===== config.mk =====
export PLATFORM = asap7
export DESIGN_NAME = regbank_load_seq
export DESIGN_NICKNAME = d
export VERILOG_FILES = /design/src/rtl/regbank_load_seq.sv
export SDC_FILE = /design/constraint.sdc
export NUM_CORES = 1
export LEC_CHECK = 0
export BUFFER_PORTS_ARGS = -buffer_cell BUFx4_ASAP7_75t_R
export CELL_PAD_IN_SITES_DETAIL_PLACEMENT = 0
export CELL_PAD_IN_SITES_GLOBAL_PLACEMENT = 1
export CORE_UTILIZATION = 45
export CORNER = TC
export CTS_CLUSTER_DIAMETER = 5
export DETAILED_ROUTE_END_ITERATION = 6
export GPL_TIMING_DRIVEN = 1
export PLACE_DENSITY = 0.76
export SKIP_LAST_GASP = 1
export SLEW_MARGIN = 20
export SYNTH_ARGS = -nofsm -noshare
export SYNTH_HDL_FRONTEND = slang
export SYNTH_SLANG_ARGS = --single-unit

===== constraint.sdc =====
# times in ps, capacitances in fF
create_clock -name clk -period 330 [get_ports clk]
set_clock_uncertainty 20 [all_clocks]
set_input_delay 16.5 -clock clk [delete_from_list [all_inputs] [get_ports clk]]
set_output_delay 16.5 -clock clk [all_outputs]
set_load 0.5 [all_outputs]

===== src/rtl/regbank_load_seq.sv =====
// Write sequencer feeding a regbit register array: buffers byte-pair
// writes and plays each one out as SETUP -> LOAD -> HOLD.
module regbank_load_seq #(
    parameter int NPAIRS   = 4,
    parameter int SELW     = 2,
    parameter int DEPTH    = 2,
    parameter int HOLD_CYC = 1
) (
    input  logic              clk,
    input  logic              nreset,
    input  logic              req_valid,
    output logic              req_ready,
    input  logic [SELW-1:0]   req_sel,
    input  logic              req_hi_en,
    input  logic              req_lo_en,
    input  logic [15:0]       req_data,
    output logic [7:0]        d_hi,
    output logic [7:0]        d_lo,
    output logic [NPAIRS-1:0] ld_hi,
    output logic [NPAIRS-1:0] ld_lo,
    output logic              busy,
    output logic              done
);

    localparam int AW = (DEPTH > 1) ? $clog2(DEPTH) : 1;
    localparam int EW = SELW + 2 + 16;

    localparam logic [1:0] S_IDLE  = 2'd0;
    localparam logic [1:0] S_SETUP = 2'd1;
    localparam logic [1:0] S_LOAD  = 2'd2;
    localparam logic [1:0] S_HOLD  = 2'd3;

    localparam logic [1:0] HLAST = 2'(HOLD_CYC - 1);

    logic [EW-1:0] mem_q [DEPTH];
    logic [AW-1:0] wptr_q, rptr_q;
    logic [AW:0]   cnt_q;

    logic          full, empty, push, pop;
    logic [SELW-1:0] h_sel;
    logic          h_hi, h_lo;
    logic [15:0]   h_data;

    logic [1:0]      state_q, state_d;
    logic [1:0]      hcnt_q, hcnt_d;
    logic [SELW-1:0] wsel_q, wsel_d;
    logic            whi_q, whi_d;
    logic            wlo_q, wlo_d;
    logic [7:0]      dhi_q, dhi_d;
    logic [7:0]      dlo_q, dlo_d;
    logic [NPAIRS-1:0] ldh_q, ldh_d;
    logic [NPAIRS-1:0] ldl_q, ldl_d;
    logic            done_q, done_d;

    assign full  = (cnt_q == (AW+1)'(DEPTH));
    assign empty = (cnt_q == '0);
    assign push  = req_valid && !full;
    assign {h_sel, h_hi, h_lo, h_data} = mem_q[rptr_q];

    always_ff @(posedge clk) begin
        if (push) mem_q[wptr_q] <= {req_sel, req_hi_en, req_lo_en, req_data};
    end

    always_ff @(posedge clk) begin
        if (!nreset) begin
            wptr_q <= '0;
            rptr_q <= '0;
            cnt_q  <= '0;
        end else begin
            if (push) wptr_q <= wptr_q + 1'b1;
            if (pop)  rptr_q <= rptr_q + 1'b1;
            if (push && !pop)      cnt_q <= cnt_q + 1'b1;
            else if (pop && !push) cnt_q <= cnt_q - 1'b1;
        end
    end

    always_comb begin
        state_d = state_q;
        hcnt_d  = hcnt_q;
        wsel_d  = wsel_q;
        whi_d   = whi_q;
        wlo_d   = wlo_q;
        dhi_d   = dhi_q;
        dlo_d   = dlo_q;
        ldh_d   = '0;
        ldl_d   = '0;
        done_d  = 1'b0;
        pop     = 1'b0;
        unique case (state_q)
            S_IDLE, S_HOLD: begin
                if (state_q == S_HOLD && hcnt_q != HLAST) begin
                    hcnt_d = hcnt_q + 2'd1;
                    done_d = (hcnt_q + 2'd1 == HLAST);
                end else begin
                    state_d = S_IDLE;
                    // Empty-enable requests are drained without a sequence
                    if (!empty) begin
                        pop = 1'b1;
                        if (h_hi || h_lo) begin
                            state_d = S_SETUP;
                            wsel_d  = h_sel;
                            whi_d   = h_hi;
                            wlo_d   = h_lo;
                            dhi_d   = h_data[15:8];
                            dlo_d   = h_data[7:0];
                        end
                    end
                end
            end
            S_SETUP: begin
                state_d = S_LOAD;
                for (int i = 0; i < NPAIRS; i++) begin
                    ldh_d[i] = whi_q && (wsel_q == SELW'(i));
                    ldl_d[i] = wlo_q && (wsel_q == SELW'(i));
                end
            end
            S_LOAD: begin
                state_d = S_HOLD;
                hcnt_d  = 2'd0;
                done_d  = (HLAST == 2'd0);
            end
            default: state_d = S_IDLE;
        endcase
    end

    always_ff @(posedge clk) begin
        if (!nreset) begin
            state_q <= S_IDLE;
            hcnt_q  <= '0;
            wsel_q  <= '0;
            whi_q   <= 1'b0;
            wlo_q   <= 1'b0;
            dhi_q   <= '0;
            dlo_q   <= '0;
            ldh_q   <= '0;
            ldl_q   <= '0;
            done_q  <= 1'b0;
        end else begin
            state_q <= state_d;
            hcnt_q  <= hcnt_d;
            wsel_q  <= wsel_d;
            whi_q   <= whi_d;
            wlo_q   <= wlo_d;
            dhi_q   <= dhi_d;
            dlo_q   <= dlo_d;
            ldh_q   <= ldh_d;
            ldl_q   <= ldl_d;
            done_q  <= done_d;
        end
    end

    assign req_ready = !full;
    assign d_hi      = dhi_q;
    assign d_lo      = dlo_q;
    assign ld_hi     = ldh_q;
    assign ld_lo     = ldl_q;
    assign done      = done_q;
    assign busy      = (state_q != S_IDLE) || !empty;

endmodule


==> metrics, run 1 <==
outcome=complete, no violations; number of synthesized register bits=78; f_max=between 3000 and 4000 MHz; Worst-Skew Late Latency=~64 ps; Crit path max-delay family=compound AO/OA/AOI/OAI gates; Initial Utilization=46.5%; Worst Tran Pin Value=between 90 and 100 ps; Worst Path Max Fanout=38; CP Class=flip-flop to flip-flop; cell with the most instances after synthesis=DFFHQNx1; PortBufs=49; final WL=780 um; pin count of the biggest net entering global routing=41; asr flop ratio synth=0%; Syn Area/Cell=0.129 um^2; Worst Path Buf+Inv=2; DR WL M3=358 um; CTS tree=built; worst endpoint required time=362 ps; ANT nets after route=0; die height=between 10 and 15 um; CTS max path bufs=2; num ports=50; post-DP HPWL=480 um; Vias/cell=5.54; Detailed Routing Iterations Pass 1=4; Starting DRT DRC Count=roughly 110; final cycle utilization of the critical path=92.4%; drt wl/cell=1.34 um; synthesized cell area=47.4 um^2; Hold Fails Final Rpt=0; Remaining Overflow, GRT=0; top-area cell type share of the netlist area=48.0%; Leakage=roughly 56 nW; num rows=37; Min Clock Period, post-route=305 ps; Critical Path Source Type=flip-flop; most frequent cell on the critical path=OA211x2; max-cap violation count=0; Main synth FF type=DFFHQNx1; Slowest Stage Delay on Critical Path=73 ps; M4 wire len=50 um; antenna fix cells=0; die area=roughly 150 um^2; Die Wd=between 10 and 15 um; H-tree levels=3; CTS root buffer=BUFx2; Nets=525; largest cells by area after synthesis=DFFHQNx1, NOR2x1, AO21x1, OA21x2, OA211x2; share of cells above drive strength 1=44.4%; first-pass GRT wire length=1.32 mm; vias in the first global route=3114; WP data arrival=337 ps; Worst-path clk slew=36 ps; crit path max-delay cell type=DFFHQNx1; unrepaired setup endpoints after global routing=false; Crit. End Element=flip-flop; wl on M2=334 um; CTS buffer count=9; Synth Instances=368; Synth area leader=DFFHQNx1; post-synth cell types=24; DR vias=3221; worst-path cell chain=INVx2, AND4x2, OA211x2, BUFx6f, OA211x2, OA21x2; core area=102 um^2; Util after Layout=60.1%; Ys Warns=1; DRC=0; PD cells=14600 nW/um^2; Final Max Tran Viols=0; synth cell count leaders=DFFHQNx1, NOR2x1, INVx1, AO21x1, OA21x2; clock sinks=78; register area share after synthesis=48.0%; gpl congestion=about 0.50; Sum Neg Setup Slack=0 ps; Area Overhead vs Synth=29.3%; post-CTS resize count=0; Worst IR Drop VDD=between 5000 and 6000 uV; layout filler cell count=544; Finish-stage setup viols=0; total power draw=0.895 mW; GRT Total Usage=about 6.8%; Slew HR=68.9%; worst min path class=primary input to flip-flop; Syn Nets=391
==> worst register-to-register path, stage delays in order (launching register included) <==
cell      delay (ps)
DFFHQNx1          73
INVx2             20
AND4x2            45
OA211x2           31
BUFx6f            33
OA211x2           50
OA21x2            21
==> timing repair <==
item / in CTS / in global routing
endpoints found under the hold margin: 69 / 1
setup buffers: 0 / 0
hold buffers: 87 / 1
==> sequential cells by signal (all words and copies together), names as in the netlist, named ones only <==
name     count
cnt_q        2
d_hi         8
d_lo         8
done         1
hcnt_q       2
ld_hi        4
ld_lo        4
mem_q       40
rptr_q       1
state_q      2
whi_q        1
wlo_q        1
wptr_q       1
wsel_q       2
==> cells by family (layout without fill, tap and decap cells) <==
group	after synthesis	count (layout)	share of synthesized area, %
compound gates	94	94	20.0
flops	78	78	48.0
xor+xnor	2	2	0.677
simple gates	116	116	21.8
buf+inv	78	217	9.62
==> stage by stage <==
step           cell area (um^2)  setup slack (ps)  hold WS, ps  instances
2_1_floorplan              47.4              63.8         4.70        368
3_3_place_gp               53.2              38.3         29.7        477
3_5_place_dp               53.2              33.9         30.0        477
4_1_cts                    61.2              30.7         3.50        580
5_1_grt                    61.3              18.9        0.274        581
6_report                   61.3              24.9         7.13        581
==> final timing paths <==
check | from | end | slack (ps) | cells past startpoint
max | state_q[0] | d_hi[7] | 25 | 6
min | req_data[11] | mem_q[0][11] | 7 | 5
max reg2reg | state_q[0] | d_hi[7] | 25 | 6
min reg2reg | mem_q[1][2] | mem_q[1][2] | 46 | 2
==> cell type report <==
type	instances	area, um^2	area share, %
clock buffers	15	1.57	2.57
clock inverters	1	0.0729	0.119
inverters	58	2.58	4.21
multi-input cells	212	20.1	32.8
flip-flops and latches	78	22.7	37.1
well taps	74	2.16	3.52
repair buffers	143	12.1	19.7
==> power by group <==
part	switching (mW)	leakage (nW)	internal [mW]
combinational	0.126	36.7	0.173
sequential	0.0494	17.6	0.374
clock	0.0924	1.95	0.0802
total	0.268	56.2	0.627
==> routing by layer <==
layer,track usage [%],vias to the layer above,share of wire (%)
M1,-,1434,-
M2,14.7,1635,43
M3,13.2,112,46
M4,2.31,40,6.4
M5,3.30,0,4.6
M6,0,0,0
M7,0,-,0
==> cells in the final DEF (no fill, tap or decap) <==
master	netlist	final
NOR2x1	62	62
OR3x1	3	3
NAND2x2	1	1
AO21x1	43	43
AND2x4	1	1
BUFx4	0	49
DFFHQNx1	78	78
NAND2x1	23	23
INVx2	3	3
BUFx2	12	98
INVx1	55	55
XNOR2x2	2	2
AOI21x1	2	2
AND2x2	11	11
AND3x1	11	11
BUFx3	5	4
OAI21x1	1	1
OA21x2	25	25
BUFx10	0	3
INVx3	0	1
BUFx4f	0	2
AND4x2	1	1
OR2x2	1	1
OA211x2	21	21
AOI211x1	2	2
BUFx6f	1	2
AND4x1	2	2
No activity file was read; power rests on OpenSTA's default activity.
==> run 2: changes to the inputs <==
--- a/config.mk
+++ b/config.mk
@@ -7,8 +7,9 @@
 export LEC_CHECK = 0
 export BUFFER_PORTS_ARGS = -buffer_cell BUFx4_ASAP7_75t_R
 export CELL_PAD_IN_SITES_DETAIL_PLACEMENT = 0
-export CELL_PAD_IN_SITES_GLOBAL_PLACEMENT = 1
-export CORE_UTILIZATION = 45
+export CELL_PAD_IN_SITES_GLOBAL_PLACEMENT = 2
+export CORE_ASPECT_RATIO = 0.6
+export CORE_UTILIZATION = 37
 export CORNER = TC
 export CTS_CLUSTER_DIAMETER = 5
 export DETAILED_ROUTE_END_ITERATION = 6
==> metrics, run 2 (same netlist as run 1, synthesis figures left out) <==
worst reg2reg startpoint=cnt_q[0]; register area=22.7 um^2 (unchanged); Sum Neg Setup Slack=0 ps (unchanged); gpl congestion=0.513 (+2.7%); commonest non-fill, non-tap cells in the layout=BUFx2, DFFHQNx1, NOR2x1; max FFs per register=40 (unchanged); placed insts=467 (-2.1%); Remaining Overflow, GRT=0 (unchanged); PortBufs=49 (unchanged); wl on M2=404 um (+21%); reg2reg end=mem_q[0][5]; CP Class=flip-flop to flip-flop; CTS buffer count=9 (unchanged); DRC=0 (unchanged); Critical Path Source Type=flip-flop; Finish-stage setup viols=0 (unchanged); Die Wd=16.6 um (+35%); DR WL M3=332 um (-7.3%); Worst Path Max Fanout=37 (-2.6%); num rows=32 (-14%); die height=10.8 um (-12%); Crit. End Element=flip-flop; share of cells above drive strength 1=43.8% (-0.55 points); CTS max path bufs=2 (unchanged); worst endpoint required time=370 ps (+9 ps); Min Clock Period, post-route=298 ps (-7.03 ps); total power draw=0.929 mW (+3.8%); CTS tree=built; num ports=50 (unchanged); drt wl/cell=1.45 um (+8.2%); final WL=822 um (+5.4%); DR vias=3241 (+0.62%); post-DP HPWL=529 um (+10%); Slew HR=69.5% (+0.61 points); H-tree levels=3 (unchanged); Worst-path clk slew=24 ps (-12 ps); post-CTS setup buffer count=0 (unchanged); clock sinks=78 (unchanged); pin count of the biggest net entering global routing=39 (-4.9%); Initial Utilization=37.6% (-8.9 points); Final Max Tran Viols=0 (unchanged); Biggest register=mem_q; most common cell after layout, fill and taps aside=BUFx2; die area=179 um^2 (+19%); ANT nets after route=0 (unchanged); reg2reg setup slack=32 ps (+7 ps); Worst IR Drop VDD=3310 uV (-36%); Worst-Skew Late Latency=64 ps (about the same); multi-input logic area=20.1 um^2 (unchanged); worst min path class=primary input to flip-flop; core area=126 um^2 (+24%); Worst Reg-to-Reg Cells=6 (unchanged); first-pass GRT wire length=1.38 mm (+4.0%); Vias/cell=5.73 (+3.3%); CP Launch Point=cnt_q[0]; Area Overhead vs Synth=28.8%; max-cap violation count=0 (unchanged); unrepaired setup endpoints after global routing=false; f_max=3360 MHz (+2.4%); antenna fix cells=0 (unchanged); final cycle utilization of the critical path=90.3% (-2.1 points); layout filler cell count=662 (+22%); M4 wire len=65 um (+30%); WP data arrival=338 ps (+2 ps); Starting DRT DRC Count=100 (-9.9%); Worst Setup EP=mem_q[0][5]; Leakage=56.7 nW (+0.92%); vias in the first global route=3098 (-0.51%); Detailed Routing Iterations Pass 1=3 (-1); PD cells=15200 nW/um^2 (+4.1%); outcome=complete, no violations; Non-Filler Instances=566 (-2.6%); Hold Fails Final Rpt=0 (unchanged); Nets=520 (-0.95%); GRT Total Usage=6.05% (-0.76 points); CTS root buffer=BUFx4; Worst Tran Pin Value=97.7 ps (-1.95 ps)
[run 2: how the worst min path moves through the flow]
stage                  from           end  slack (ps)  cells after the start
2_1_floorplan  req_data[11]  mem_q[0][11]           5                      1
3_3_place_gp    req_data[0]   mem_q[1][0]          30                      2
3_5_place_dp    req_data[3]   mem_q[1][3]          30                      2
4_1_cts              nreset          done         0.8                      3
5_1_grt         req_data[2]   mem_q[1][2]         0.6                      6
6_report             nreset          done           2                      3
[run 2: per-layer routing]
metal  vias up  GRT usage [%]  part of all wire, %
M1        1424              -                    -
M2        1666           14.8                   49
M3         124           10.1                   40
M4          27           3.23                  7.9
M5           0           1.63                  2.4
M6           0              0                    0
M7           -              0                    0
[run 2: where the power goes]
group          total, mW  switching, mW  internal, mW  leakage (nW)
logic              0.297          0.126         0.171          36.5
clock network      0.206         0.0992         0.107          2.65
registers          0.426         0.0504         0.375          17.6
[run 2: final cells by class]
type                       count  share of cell area (%)
clock inverter                 3                   0.406
tap                           64                    3.05
inverter                      58                    4.22
sequential                    78                    37.2
multi-input combinational    212                    32.9
clock buffer                  13                    2.94
timing repair buffer         138                    19.2
[run 2: through the flow]
step | hold slack [ps] | area (um^2) | util (%) | setup slack, ps
after floorplan | 4.70 | 47.4 | - | 63.8
after global routing | 0.608 | 61.1 | 48.5 | 21.4
after detailed placement | 30.0 | 53.0 | 42.1 | 33.5
after global placement | 29.8 | 53.0 | 42.1 | 37.9
after CTS | 0.765 | 61.1 | 48.5 | 34.5
final | 2.44 | 61.1 | 48.5 | 32.0
[run 2: worst max-delay path, stage by stage, from the launching register on]
cell      delay (ps)
DFFHQNx1          79
NAND2x2           30
AND3x1            48
BUFx6f            45
NOR2x1            19
AO21x1            24
BUFx2             19
[run 2: timing repair]
action | in CTS | in global routing
resized for setup | 0 | 0
endpoints found under the hold margin | 69 | 0
hold buffers | 83 | 0
==> run 3: changes to the inputs <==
--- a/config.mk
+++ b/config.mk
@@ -9,12 +9,12 @@
 export CELL_PAD_IN_SITES_DETAIL_PLACEMENT = 0
 export CELL_PAD_IN_SITES_GLOBAL_PLACEMENT = 2
 export CORE_ASPECT_RATIO = 0.6
-export CORE_UTILIZATION = 37
+export CORE_UTILIZATION = 40
 export CORNER = TC
 export CTS_CLUSTER_DIAMETER = 5
 export DETAILED_ROUTE_END_ITERATION = 6
 export GPL_TIMING_DRIVEN = 1
-export PLACE_DENSITY = 0.76
+export PLACE_DENSITY = 0.81
 export SKIP_LAST_GASP = 1
 export SLEW_MARGIN = 20
 export SYNTH_ARGS = -nofsm -noshare
==> constraint.sdc (replaced) <==
# times in ps, capacitances in fF
create_clock -name clk -period 359 [get_ports clk]
set_clock_uncertainty 20 [all_clocks]
set_input_delay 17.95 -clock clk [delete_from_list [all_inputs] [get_ports clk]]
set_output_delay 17.95 -clock clk [all_outputs]
set_load 0.5 [all_outputs]
==> metrics, run 3 (same netlist as run 1, synthesis figures left out) <==
drt wl/cell=1.53 um (+5.5%); PortBufs=49 (unchanged); DRC=0 (unchanged); Die Wd=16.1 um (-3.4%); first-pass GRT wire length=1.43 mm (+4.0%); gpl congestion=0.528 (+2.9%); Detailed Routing Iterations Pass 1=2 (-1); Flop pwr share=45.4% (-0.4 points); final cycle utilization of the critical path=87.8% (-2.5 points); Leakage=57.1 nW (+0.66%); sw frac=29.2% (-0.44 points); Initial Utilization=41.9% (+4.2 points); CTS root buffer=BUFx4; CP Launch Point=state_q[0]; total power draw=0.864 mW (-7.0%); Biggest register=mem_q; DR WL M3=321 um (-3.3%); Vias/cell=5.77 (+0.84%); f_max=3170 MHz (-5.5%); Final Max Tran Viols=0 (unchanged); CTS tree=built; Sum Neg Setup Slack=0 ps (unchanged); Worst Tran Pin Value=108 ps (+10.7 ps); Internal=0.612 mW (-6.4%); Area Overhead vs Synth=29.0%; WP data arrival=355 ps (+16 ps); share of cells above drive strength 1=43.9% (+0.11 points); Worst IR Drop VDD=2750 uV (-17%); DR vias=3251 (+0.31%); core area=113 um^2 (-10%); CTS buffer count=9 (unchanged); post-CTS setup buffer count=0 (unchanged); Worst Setup Slack, final=43.7 ps (+11.7 ps); ANT nets after route=0 (unchanged); final WL=863 um (+5.0%); Nets=521 (+0.19%); CP Class=flip-flop to flip-flop; vias in the first global route=3077 (-0.68%); CTS max path bufs=2 (unchanged); num rows=30 (-6.3%); outcome=complete, no violations; DP Worst Slack=48.5 ps (+15.0 ps); clock share of power=22.3% (about the same); Logic pwr share=32.3% (+0.3 points); PD cells=14100 nW/um^2 (-7.1%); post-DP HPWL=580 um (+9.6%); pin count of the biggest net entering global routing=42 (+7.7%); worst min path class=primary input to flip-flop; Starting DRT DRC Count=78 (-22%); antenna fix cells=0 (unchanged); Slew HR=66.1% (-3.3 points); reg2reg end=d_hi[6]; Worst-path clk slew=23 ps (about the same); CTS hold repair buffers=83 (unchanged); GRT Total Usage=6.66% (+0.61 points); Min Clock Period, post-route=315 ps (+17.3 ps); worst hold path depth=3 (unchanged); wl on M2=454 um (+12%); num ports=50 (unchanged); post-CTS resize count=0 (unchanged); Remaining Overflow, GRT=0 (unchanged); most common cell after layout, fill and taps aside=BUFx2; clock sinks=78 (unchanged); Worst Reg-to-Reg Cells=6 (unchanged); Worst Path Max Fanout=28 (-24%); unrepaired setup endpoints after global routing=false; die height=10.4 um (-3.1%); Critical Path Source Type=flip-flop; max FFs per register=40 (unchanged); Worst Setup EP=d_hi[6]; H-tree levels=3 (unchanged); reg2reg setup slack=44 ps (+12 ps); Crit. End Element=flip-flop; worst reg2reg startpoint=state_q[0]; M4 wire len=58 um (-11%); Net Switching=0.252 mW (-8.4%); Worst-Skew Late Latency=63 ps (about the same); Finish-stage setup viols=0 (unchanged); commonest non-fill, non-tap cells in the layout=BUFx2, DFFHQNx1, NOR2x1; die area=168 um^2 (-6.4%); max-cap violation count=0 (unchanged); Util after Layout=54.0% (+5.5 points); worst endpoint required time=399 ps (+28 ps); Hold Fails Final Rpt=0 (unchanged)
## run 3: changes by cell type in the layout (fill, tap and decap cells not counted)
cell and delta:
BUFx10 +3, INVx3 -2, BUFx24 -1, BUFx4f +1, BUFx6f +1, INVx5 -1
## run 3: area by class of cell
| cell class | instances | area, um^2 |
|---|---|---|
| well taps | 60 | 1.75 |
| flip-flops and latches | 78 | 22.7 |
| fillers | 620 | 52.1 |
| repair buffers | 139 | 11.9 |
| clock buffers | 16 | 2.08 |
| inverters | 58 | 2.58 |
| multi-input cells | 212 | 20.1 |
## run 3: power groups by stage
stage	registers, mW	logic, mW	clock network, mW
final	0.392	0.279	0.193
after detailed placement	0.403	0.255	0
after global placement	0.403	0.254	0
after CTS	0.392	0.281	0.195
after global routing	0.395	0.295	0.204
after floorplan	0.395	0.217	0
## run 3: metrics by stage
stage          cell area, um^2  hold slack [ps]  std cells
3_5_place_dp              53.0             31.4        464
6_report                  61.2             3.55        563
4_1_cts                   61.2             1.94        563
2_1_floorplan             47.4             6.15        368
3_3_place_gp              53.0             31.2        464
5_1_grt                   61.2             1.54        563
## run 3: critical path, stage by stage (launching register included)
cell      delay, ps
DFFHQNx1         69
INVx2            19
AND4x2           45
OA211x2          73
BUFx6f           42
NOR2x1           14
OA21x2           25
## run 3: metal layers
metal / track usage [%] / up-vias / share of wire, %
M6: 0 / 0 / 0
M5: 2.01 / 0 / 3.2
M7: 0 / - / 0
M1: - / 1426 / -
M3: 10.3 / 123 / 37
M2: 17.7 / 1673 / 53
M4: 2.90 / 29 / 6.7
## run 3: how the worst min path moves through the flow
stage	start	endpoint	slack (ps)
5_1_grt	nreset	cnt_q[1]	2
3_3_place_gp	req_data[6]	mem_q[1][6]	31
3_5_place_dp	req_data[10]	mem_q[0][10]	31
4_1_cts	nreset	cnt_q[1]	2
2_1_floorplan	req_data[11]	mem_q[0][11]	6
6_report	nreset	cnt_q[1]	4
